==> config.mk <==
export PLATFORM = ihp-sg13g2
export DESIGN_NAME = keypad_scanner
export DESIGN_NICKNAME = d
export VERILOG_FILES = /design/src/rtl/keypad_scanner.sv
export SDC_FILE = /design/constraint.sdc
export NUM_CORES = 1
export LEC_CHECK = 0
export ABC_AREA = 1
export BUFFER_PORTS_ARGS = -buffer_cell sg13g2_buf_2
export CORE_MARGIN = 18
export CORE_UTILIZATION = 40
export CTS_CLUSTER_SIZE = 4
export DETAILED_ROUTE_END_ITERATION = 16
export PLACE_DENSITY = 0.67
export SETUP_SLACK_MARGIN = 0.3
export SLEW_MARGIN = 20
export SYNTH_ARGS = -nofsm -noshare
export SYNTH_HDL_FRONTEND = slang
export SYNTH_SLANG_ARGS = --single-unit
export TNS_END_PERCENT = 50
==> constraint.sdc <==
create_clock -name clk -period 3.02 [get_ports clk]
set_input_delay 0.151 -clock clk [delete_from_list [all_inputs] [get_ports clk]]
set_output_delay 0.151 -clock clk [all_outputs]
set_load 0.005 [all_outputs]
==> src/rtl/keypad_scanner.sv <==
`default_nettype none
// ============================================================================
// Module   : keypad_scanner
// Purpose  : Scans a 4x4 active-low membrane keypad one column at a time,
//            synchronizes the row returns, and debounces whole-matrix scans
//            into a stable key code for the downstream music player.
// Ports    : clk          - system clock, rising edge
//            reset        - asynchronous active-low reset
//            row_in[3:0]  - keypad rows, active-low, asynchronous to clk
//            col_out[3:0] - column drive, one-hot-low
//            keypad_value - last accepted key code (row*4 + col), held after
//                           release
//            key_valid    - high while a debounced key is held
//            key_pressed  - one-cycle strobe on each newly accepted key code
// Revision : 1.0 - initial release
// ============================================================================
module keypad_scanner #(
    parameter int SCAN_DIV = 1000,
    parameter int DEBOUNCE = 4
) (
    input  logic       clk,
    input  logic       reset,
    input  logic [3:0] row_in,
    output logic [3:0] col_out,
    output logic [3:0] keypad_value,
    output logic       key_valid,
    output logic       key_pressed
);

    localparam int DW = $clog2(SCAN_DIV);
    localparam int CW = $clog2(DEBOUNCE + 1);
    localparam logic [DW-1:0] DWELL_LAST = DW'(SCAN_DIV - 1);
    localparam logic [CW-1:0] COUNT_MAX  = CW'(DEBOUNCE);
    localparam logic [CW-1:0] COUNT_ONE  = CW'(1);

    localparam logic [0:0] ST_IDLE = 1'b0;
    localparam logic [0:0] ST_HELD = 1'b1;

    logic [3:0]    row_meta;
    logic [3:0]    row_sync;
    logic [DW-1:0] dwell;
    logic [1:0]    col;
    logic [15:0]   samples;
    logic [0:0]    state;
    logic [CW-1:0] match_cnt;
    logic [3:0]    candidate;
    logic          count_none;

    logic          sample_now;
    logic          scan_done;
    logic [15:0]   scan_map;
    logic [4:0]    n_low;
    logic [3:0]    scan_code;
    logic          is_none;
    logic          is_single;
    logic [CW-1:0] cnt_inc;
    logic [CW-1:0] single_cnt;
    logic [CW-1:0] none_cnt;

    assign sample_now = (dwell == DWELL_LAST);
    assign scan_done  = sample_now && (col == 2'd3);
    assign col_out    = ~(4'b0001 << col);

    // Column 3 is evaluated on the same cycle it is sampled, so its bits come
    // straight from the synchronizer instead of the sample register.
    always_comb begin
        scan_map  = samples;
        n_low     = 5'd0;
        scan_code = 4'd0;
        for (int r = 0; r < 4; r++) begin
            scan_map[r*4 + 3] = ~row_sync[r];
        end
        for (int i = 0; i < 16; i++) begin
            if (scan_map[i]) begin
                n_low     = n_low + 5'd1;
                scan_code = 4'(i);
            end
        end
    end

    assign is_none   = (n_low == 5'd0);
    assign is_single = (n_low == 5'd1);

    // Saturating increment; a run that started with a different class or code
    // restarts at one.
    assign cnt_inc    = (match_cnt == COUNT_MAX) ? match_cnt : match_cnt + COUNT_ONE;
    assign single_cnt = (!count_none && scan_code == candidate) ? cnt_inc : COUNT_ONE;
    assign none_cnt   = count_none ? cnt_inc : COUNT_ONE;

    always_ff @(posedge clk or negedge reset) begin
        if (!reset) begin
            row_meta <= 4'hF;
            row_sync <= 4'hF;
        end else begin
            row_meta <= row_in;
            row_sync <= row_meta;
        end
    end

    always_ff @(posedge clk or negedge reset) begin
        if (!reset) begin
            dwell   <= '0;
            col     <= 2'd0;
            samples <= 16'h0000;
        end else begin
            if (sample_now) begin
                dwell <= '0;
                col   <= col + 2'd1;
                for (int r = 0; r < 4; r++) begin
                    samples[{2'(r), col}] <= ~row_sync[r];
                end
            end else begin
                dwell <= dwell + DW'(1);
            end
        end
    end

    always_ff @(posedge clk or negedge reset) begin
        if (!reset) begin
            state        <= ST_IDLE;
            match_cnt    <= '0;
            candidate    <= 4'd0;
            count_none   <= 1'b0;
            keypad_value <= 4'd0;
            key_valid    <= 1'b0;
            key_pressed  <= 1'b0;
        end else begin
            key_pressed <= 1'b0;
            if (scan_done) begin
                if (!is_single && !is_none) begin
                    match_cnt <= '0;
                end else if (state == ST_IDLE) begin
                    if (is_none) begin
                        match_cnt <= '0;
                    end else begin
                        candidate  <= scan_code;
                        count_none <= 1'b0;
                        if (single_cnt == COUNT_MAX) begin
                            state        <= ST_HELD;
                            keypad_value <= scan_code;
                            key_valid    <= 1'b1;
                            key_pressed  <= 1'b1;
                            match_cnt    <= '0;
                        end else begin
                            match_cnt <= single_cnt;
                        end
                    end
                end else begin
                    if (is_none) begin
                        count_none <= 1'b1;
                        if (none_cnt == COUNT_MAX) begin
                            state     <= ST_IDLE;
                            key_valid <= 1'b0;
                            match_cnt <= '0;
                        end else begin
                            match_cnt <= none_cnt;
                        end
                    end else if (scan_code == keypad_value) begin
                        match_cnt <= '0;
                    end else begin
                        candidate  <= scan_code;
                        count_none <= 1'b0;
                        if (single_cnt == COUNT_MAX) begin
                            keypad_value <= scan_code;
                            key_pressed  <= 1'b1;
                            match_cnt    <= '0;
                        end else begin
                            match_cnt <= single_cnt;
                        end
                    end
                end
            end
        end
    end

endmodule
`default_nettype wire

* Word-level counts from Yosys, hierarchy flattened *
Cells that the tools add are included.

cells by class
  add/subtract/negate cells = 18
  $lt $le $gt $ge = 8
  equality and inequality tests = 13
  shift operators = 1
  multiplexer cells = 82
  bitwise gates (word level) = 7
  reduce and logical (&&, ||, !) cells = 16

operator list
  operator                 number
  $mux W4                  22
  $add A5 B1 Y5 const B    15
  $mux W5                  15
  $bwmux W16               4
  $mux W3                  10
  $mux W1                  25
  $add A10 B1 Y10 const B  1
  $eq A10 B10 Y1 const B   1
  $lt A4 B5 Y1 const B     2
  $mux W10                 1
  $eq A3 B3 Y1 const B     3
  $demux W1 S2             4
  $eq A4 B4 Y1             2
  $ge A4 B1 Y1 const B     2
  $reduce_and A4 Y1        2
  $logic_and A1 B1 Y1      7
  $not A1 Y1               6
  $reduce_and A6 Y1        1
  $eq A5 B1 Y1 const B     1
  $logic_not A5 Y1         1
  $lt A2 B5 Y1 const B     1
  $lt A3 B5 Y1 const B     1
  $ne A2 B1 Y1 const B     2
  $ne A2 B2 Y1 const B     2
  other kinds (12)         14

word-level totals
  register bits = 51
  input port bits = 6
  output and inout port bits = 10
  word-level logic and storage cells = 157

* Logic depth before layout (Yosys ltp) *
Gate-level depths: netlist (run 1).

  depth after elaboration = 36
  gate-level depth with buffers = 36
  depth with buffers taken out = 35

* Worst setup path before layout (run 1) *
OpenSTA, ideal clock, no wires.

  path kind = reg-to-reg
  from = register samples[1]
  to = register keypad_value[0]
  setup time = 129 ps
  data arrival time = 2294 ps
  data required time = 2891 ps
  slack = 597 ps
  stages on the path, launching flop included = 29
  path buffers = 1
  clock period less this slack = 2423 ps
  cell sequence = dfrbpq_1 nand2_2 nand3_1 nand2_1 nand2_1 nand3_1 nand2_2 nand2_1 a21oi_1 xor2_1 inv_1 nand2b_1 nand3_1 nand2_2 nand2b_1 nand2_1 nand2_1 nand2_1 xnor2_1 nand2_1 nand2_1 nor2b_1 nor2_2 nand2b_2 nor2_2 nand3_1 buf_4 nand2b_2 o21ai_1

on the way
  longest elaborated chain between the ends = 34
  elaborated cells between the ends (all ways) = 63
  classes of those cells = add/sub (14); eq/ne (5); mux (36); bitwise (2); reduce/logical (6)

ends and longest elaborated chain
  item                                                     line    source
  start, declared                                          43      logic [15:0] samples;
  start signal, assigned by index                          110     samples[{2'(r), col}] <= ~row_sync[r];
  $mux W5                                                  74      if (scan_map[i]) begin
  $add A5 B1 Y5                                            75      n_low = n_low + 5'd1;
  $mux W5                                                  74
  $add A5 B1 Y5                                            75
  $mux W5                                                  74
  $add A5 B1 Y5                                            75
  $mux W5                                                  74
  $add A5 B1 Y5                                            75
  [18 not listed]                                          -
  $mux W5                                                  74
  $add A5 B1 Y5                                            75
  $mux W5                                                  74
  $eq A5 B1 Y1 / $logic_not A5 Y1 (equally long branches)  82, 81
  $logic_not A1 Y1                                         130     if (!is_single && !is_none) begin
  $logic_and A1 B1 Y1                                      130
  $not A1 Y1 (no source line)                              -
  $reduce_and A4 Y1 (no source line)                       -
  end signal, assigned                                     140     keypad_value <= scan_code;
  end signal, assigned                                     164     keypad_value <= scan_code;
  end, declared                                            25      output logic [3:0] keypad_value,

Several ways; a longest one is shown, not always the timed one. The select of a mux whose other input is x is not followed.
A chain may end at the register's enable or synchronous reset.

* Worst setup path in the final report (run 1) *
  from = register samples[1]
  to = register key_valid

on the way
  longest elaborated chain between the ends = 34
  elaborated cells between the ends (all ways) = 59
  classes of those cells = add/sub (14); eq/ne (6); mux (31); bitwise (1); reduce/logical (7)

ends and longest elaborated chain
  item                                                     line    source
  $mux W5                                                  74
  $add A5 B1 Y5                                            75
  $mux W5                                                  74
  $add A5 B1 Y5                                            75
  $mux W5                                                  74
  $add A5 B1 Y5                                            75
  $mux W5                                                  74
  $add A5 B1 Y5                                            75
  [18 not listed]                                          -
  $mux W5                                                  74
  $add A5 B1 Y5                                            75
  $mux W5                                                  74
  $eq A5 B1 Y1 / $logic_not A5 Y1 (equally long branches)  82, 81
  $logic_not A1 Y1                                         130
  $logic_and A1 B1 Y1                                      130
  $not A1 Y1 (no source line)                              -
  $reduce_and A6 Y1 (no source line) (*)                   -
  end signal, assigned                                     125     key_valid <= 1'b0;
  end signal, assigned                                     141     key_valid <= 1'b1;
  end signal, assigned                                     153     key_valid <= 1'b0;
  end, declared                                            26      output logic key_valid,

Mark *: on every way between the ends. The rest lies on a longest branch, timed or not.

==> summary.md, run 1 <==
| Metric | Value |
|---|---|
| Outcome | completed |
| Leading area contributor after synthesis | dfrbpq_1 |
| Netlist cell types | 26 |
| Cell count after synthesis | 366 |
| DIE WIDTH | 148 um |
| First-pass GRT wire length | 12500 um |
| Register-to-register setup slack | 0.35 ns |
| Synth Cell Area | 0.00501 sq mm |
| Top cells by count, synth | nand2_1, inv_1, dfrbpq_1 |
| Row count | 29 |
| Slew HR | 90.8% |
| Final hold slack | 0.0257 ns |
| Largest net degree at the start of global routing | 9 |
| Post-synth top flop | dfrbpq_1 |
| Fin util | 45.3% |
| Pleak | 436 nW |
| Worst Hold Class | input pin to register |
| Total chip power | 1.13 mW |
| Max-fanout violation count | 0 |
| N_taps | 0 |
| # Max-Cap Violations | 0 |
| Tcrit/Tclk final | 88.5% |
| Reg clk slew, reported paths | 0.05 ns |
| Layout cell share with drive strength beyond 1 | 15.5% |
| Post-route cell area | 0.00553 sq mm |
| Worst Slack Setup Final | 0.348 ns |
| Placed Cells | 388 |
| Net Count, Synth | 372 |
| Critical path endpoint category | register |
| Register area share after synthesis | 46.0% |
| GRT Metal4 Usage | 0% |
| Drt wl/cell | 17.8 um |
| Endpoints failing hold | 0 |
| Synth top area cells | dfrbpq_1, nand2_1, nand3_1 |
| Residual DRC | 0 |
| Sum Neg Setup Slack | 0 ns |
| CTS Buf Count | 9 |
| Metal2 Use GR | 12.1% |
| Post-Place Worst Slack | 0.310 ns |
| Endpoints failing setup | 0 |
| Die area | 0.0219 sq mm |
| Crit start category | register |
| Remaining global-route overflow | 0 |
| WL final | 7470 um |
| Slew @ Worst Pin | 0.229 ns |
| Synth Area per Inst | 13.7 sq um |
| I/O pin cnt | 16 |
| GPL Wtd Cong | 0.476 |
| Die height | 148 um |
| RSZ-0062 raised after global routing | yes |
| Maximum VDD drop | 1.64 mV |
| Post-Layout Cell Count | 419 |
| CTS sink cnt | 47 |
| Vias per cell | 5.59 |
| Vias in the first global route | 2372 |
| Delay of the slowest cell on the worst path | 0.21 ns |
| Worst skew pair latency | 0.23 ns |
| Fillers | 760 |
| Crit path time final | 2.67 ns |
| Final net count | 426 |
| Detail Placement HPWL | 5720 um |
| Initial antenna violation count | 0 |
| Antenna Cells | 0 |
| Area after DPL | 0.00519 sq mm |
| Worst setup path category | register to register |
| Root buffer cell | buf_4 |
| Initial Util | 41.0% |
| Top Usage Layer GRT | Metal2 |
| Number of port buffers | 15 |
| CTS tree | built |
| Fmax | 0.374 GHz |
| Total Routing Usage GR | 4.94% |
| Area delta synth->final | 10.5% |
| TritonRoute pass-1 iters | 5 |
| Count leader, synth | nand2_1 |
| H-tree depth | 3 |
| Slew Viols, Final | 0 |
| Post-synthesis register bit count | 47 |
| Max Clock Skew | 0.00735 ns |
| Antenna Nets Post-Route | 0 |
| Pwr dens | 205 mW/mm^2 |
| Top cell type's share of synthesized area | 46.0% |
| Slowest stage cell, crit path | dfrbpq_2 |
| CP arrival | 2.78 ns |
| Metal3 GRT Util | 8.11% |
| Core footprint | 0.0122 sq mm |
| Crit path max fanout | 5 |
| DR iter-0 viols | 164 |
| CP required | 3.13 ns |
| Max Root-Sink Buffers | 2 |
| Via count | 2342 |
| Syn. warnings | 1 |
-- cell usage in the layout (no fill, tap or decap), drive strengths merged --
cell type / count
a21oi: 15
a221oi: 1
and3: 2
and4: 1
buf: 52
dfrbpq: 47
dlygate4sd3: 1
inv: 61
nand2: 87
nand2b: 14
nand3: 41
nand4: 1
nor2: 27
nor2b: 5
nor3: 9
nor4: 5
o21ai: 34
xnor2: 8
xor2: 8
-- per-layer routing --
metal   routed length, um  part of all wire (%)
Metal4                182                   2.4
Metal5                  6                 0.080
Metal3               3160                    42
Metal2               4120                    55
-- where the power goes --
part / total [mW] / switching [mW] / internal [mW]
logic: 0.0557 / 0.0355 / 0.0201
clock network: 0.241 / 0.130 / 0.111
registers: 0.837 / 0.00161 / 0.835
-- state kept, by name (all words and copies together), names as in the netlist --
name / flops
candidate: 4
col: 2
count_none: 1
dwell: 10
key_pressed: 1
key_valid: 1
keypad_value: 4
match_cnt: 3
row_meta: 4
row_sync: 4
samples: 12
state: 1
-- cell families (layout without fill, tap and decap cells) --
family | count (synthesis) | count (layout) | synth area share [%]
compound gates | 50 | 50 | 9.17
xor+xnor | 16 | 16 | 4.64
buf+inv | 61 | 114 | 6.99
flops | 47 | 47 | 46.0
simple gates | 192 | 192 | 33.2
-- what timing repair did --
action                                 CTS  global route
gates resized for setup                  0            12
pin swaps                                0            26
endpoints found under the hold margin    0             1
hold buffers                             0             1
setup buffers                            2            18
setup endpoints to repair                2            15
-- path summary, 6_finish.rpt --
check                            start          end  cells after the start
min in group asynchronous        reset     dwell[5]                      1
setup reg to reg            samples[1]    key_valid                     29
hold / removal               row_in[1]  row_meta[1]                      2
hold reg to reg            row_meta[3]  row_sync[3]                      0
setup / recovery            samples[1]    key_valid                     29
max in group asynchronous        reset    key_valid                      4
-- layout make-up --
type                            count  area (sq um)  area share (%)
Clock buffer                        9           131            2.36
Sequential cell                    47          2310            41.7
Multi-Input combinational cell    258          2390            43.2
Inverter                           60           337            6.10
Timing Repair Buffer               44           365            6.59
Clock inverter                      1          5.44          0.0984
-- worst max-delay path, delay by kind of cell (launching register included) --
kind            cells  cell delay [ns]
simple gates       22             1.73
buf+inv             4             0.32
flops               1             0.21
compound gates      2             0.16
xor+xnor            1             0.14
Power figures use the tool's default switching activity.
==> inputs of run 2 (changes only) <==
- PLACE_DENSITY: 0.67 -> 0.63
==> run 2 against run 1 <==
Net effect: cell count fell by 1.7%; maximum frequency grew 0.78%; global-route usage is 0.13 points higher; sequential share of layout area rose by 0.41 points; critical path depth is 1 higher.
==> summary.md, run 2 (synthesis results as in run 1) <==
| Metric | Value |
|---|---|
| Die height | 148 um (unchanged) |
| CTS Buf Count | 9 (unchanged) |
| Critical path endpoint category | register |
| Top flop regs | samples (12), dwell (10) |
| Part of the power in registers | 74.2% (+0.3 points) |
| Crit start category | register |
| Switching Share | 14.5% (-0.21 points) |
| Residual DRC | 0 (unchanged) |
| Post-route cell area | 0.00548 sq mm (-0.98%) |
| Most frequent cells in the layout | nand2_1, inv_1, dfrbpq_1 |
| Initial antenna violation count | 0 (unchanged) |
| Tcrit/Tclk final | 87.8% (-0.68 points) |
| DR iter-0 viols | 136 (-17%) |
| Metal4 Routed Length | 139 um (-24%) |
| TritonRoute pass-1 iters | 4 (-1) |
| Initial Util | 41.0% (unchanged) |
| Commonest non-fill, non-tap cell in the layout | nand2_1 |
| N_taps | 0 (unchanged) |
| Max FFs per register | 12 (unchanged) |
| Worst setup path category | register to register |
| Crit path buf inv count | 3 (-1) |
| GPL Wtd Cong | 0.463 (-2.7%) |
| Final hold slack | 0.0285 ns (+0.00284 ns) |
| Vias per cell | 5.73 (+2.4%) |
| Pwr dens | 206 mW/mm^2 (+0.55%) |
| Total chip power | 1.13 mW (-0.43%) |
| Gate power share | 4.7% (-0.2 points) |
| CP arrival | 2.76 ns (-0.02 ns) |
| Fin util | 44.9% (-0.45 points) |
| Endpoints failing hold | 0 (unchanged) |
| Crit path max fanout | 5 (unchanged) |
| Largest delay share family, worst path | simple AND/OR/NAND/NOR gates |
| Root buffer cell | buf_4 |
| CTS tree | built |
| Slew Viols, Final | 0 (unchanged) |
| Pleak | 438 nW (+0.44%) |
| Total Routing Usage GR | 5.08% (+0.13 points) |
| Slowest stage cell, crit path | dfrbpq_2 |
| Sw Pwr | 0.164 mW (-1.8%) |
| Antenna Nets Post-Route | 0 (unchanged) |
| Slew @ Worst Pin | 0.238 ns (+0.00876 ns) |
| Remaining global-route overflow | 0 (unchanged) |
| Fillers | 760 (unchanged) |
| Post-Place Worst Slack | 0.296 ns (-0.0132 ns) |
| RSZ-0062 raised after global routing | yes |
| Metal3 WL | 3290 um (+4.3%) |
| Max Clock Skew | 0.00368 ns (-0.00366 ns) |
| Reg clk slew, reported paths | 0.04 ns (about the same) |
| Metal2 Wirelength | 4000 um (-3.0%) |
| Antenna Cells | 0 (unchanged) |
| Placed Cells | 389 (+0.26%) |
| Area delta synth->final | 9.38% |
| Die area | 0.0219 sq mm (unchanged) |
| Clock share of power | 21.1% (about the same) |
| Slew HR | 90.5% (-0.35 points) |
| Row count | 29 (unchanged) |
| WL final | 7430 um (-0.50%) |
| I/O pin cnt | 16 (unchanged) |
| Area after DPL | 0.00519 sq mm (+0.14%) |
| Worst skew pair latency | 0.22 ns (about the same) |
| Vias in the first global route | 2435 (+2.7%) |
| CP most frequent cell | nand2_2 |
| Layout cell share with drive strength beyond 1 | 15.5% (+0.021 points) |
| Maximum VDD drop | 2.55 mV (+55%) |
| Core footprint | 0.0122 sq mm (unchanged) |
| Worst Slack Setup Final | 0.369 ns (+0.0206 ns) |
| H-tree depth | 3 (unchanged) |
| CTS sink cnt | 47 (unchanged) |
| Sum Neg Setup Slack | 0 ns (unchanged) |
| Largest Register | samples |
| Via count | 2359 (+0.73%) |
| Number of port buffers | 15 (unchanged) |
| Delay of the slowest cell on the worst path | 0.21 ns (about the same) |
| DIE WIDTH | 148 um (unchanged) |
| Max-fanout violation count | 0 (unchanged) |
| Largest net degree at the start of global routing | 9 (unchanged) |
| Final net count | 419 (-1.6%) |
| Outcome | completed |
| Fmax | 0.377 GHz (+0.78%) |
| Int Pwr | 0.964 mW (-0.19%) |
| Post-Layout Cell Count | 412 (-1.7%) |
| First-pass GRT wire length | 13100 um (+4.7%) |
| CP required | 3.12 ns (about the same) |
| # Max-Cap Violations | 0 (unchanged) |
| Worst Hold Class | input pin to register |
| Detail Placement HPWL | 5790 um (+1.3%) |
| Drt wl/cell | 18.0 um (+1.2%) |
| Endpoints failing setup | 0 (unchanged) |
| Crit path time final | 2.65 ns (-0.0206 ns) |
| Max Root-Sink Buffers | 2 (unchanged) |
==> run 2: worst paths after layout <==
path	from	endpoint	slack, ns	cells after the start
setup / recovery	samples[1]	key_valid	0.37	30
max in group asynchronous	reset	key_pressed	2.24	4
hold reg to reg	row_meta[2]	row_sync[2]	0.19	0
setup reg to reg	samples[1]	key_valid	0.37	30
min in group asynchronous	reset	dwell[5]	0.11	1
hold / removal	row_in[0]	row_meta[0]	0.03	2
==> run 2: final cells by class <==
class                           count  area (sq um)  share of cell area, %
Multi-Input combinational cell    258          2380                   43.5
Sequential cell                    47          2310                   42.1
Inverter                           60           336                   6.13
Timing Repair Buffer               37           316                   5.76
Clock buffer                        9           131                   2.38
Clock inverter                      1          5.44                 0.0994
==> run 2: repair_timing <==
| action | in CTS | in global routing |
|---|---|---|
| endpoints found under the setup margin | 3 | 15 |
| gates resized for setup | 0 | 13 |
| hold buffers | 0 | 0 |
| setup buffers | 3 | 10 |
| pin swaps | 2 | 17 |
==> run 2: power by group through the flow <==
stage | Sequential, mW | Clock [mW] | Combinational, mW
2_1_floorplan | 0.848 | 0 | 0.0336
3_3_place_gp | 0.848 | 0 | 0.0502
3_5_place_dp | 0.848 | 0 | 0.0511
4_1_cts | 0.837 | 0.249 | 0.0523
5_1_grt | 0.836 | 0.271 | 0.0613
6_report | 0.837 | 0.238 | 0.0534
==> run 2: metal layers <==
metal	vias up	track usage, %	part of all wire, %
Metal3	28	8.19	44
Metal1	1303	-	-
Metal4	0	0	1.9
Metal2	1028	12.6	54
Metal5	-	0	0
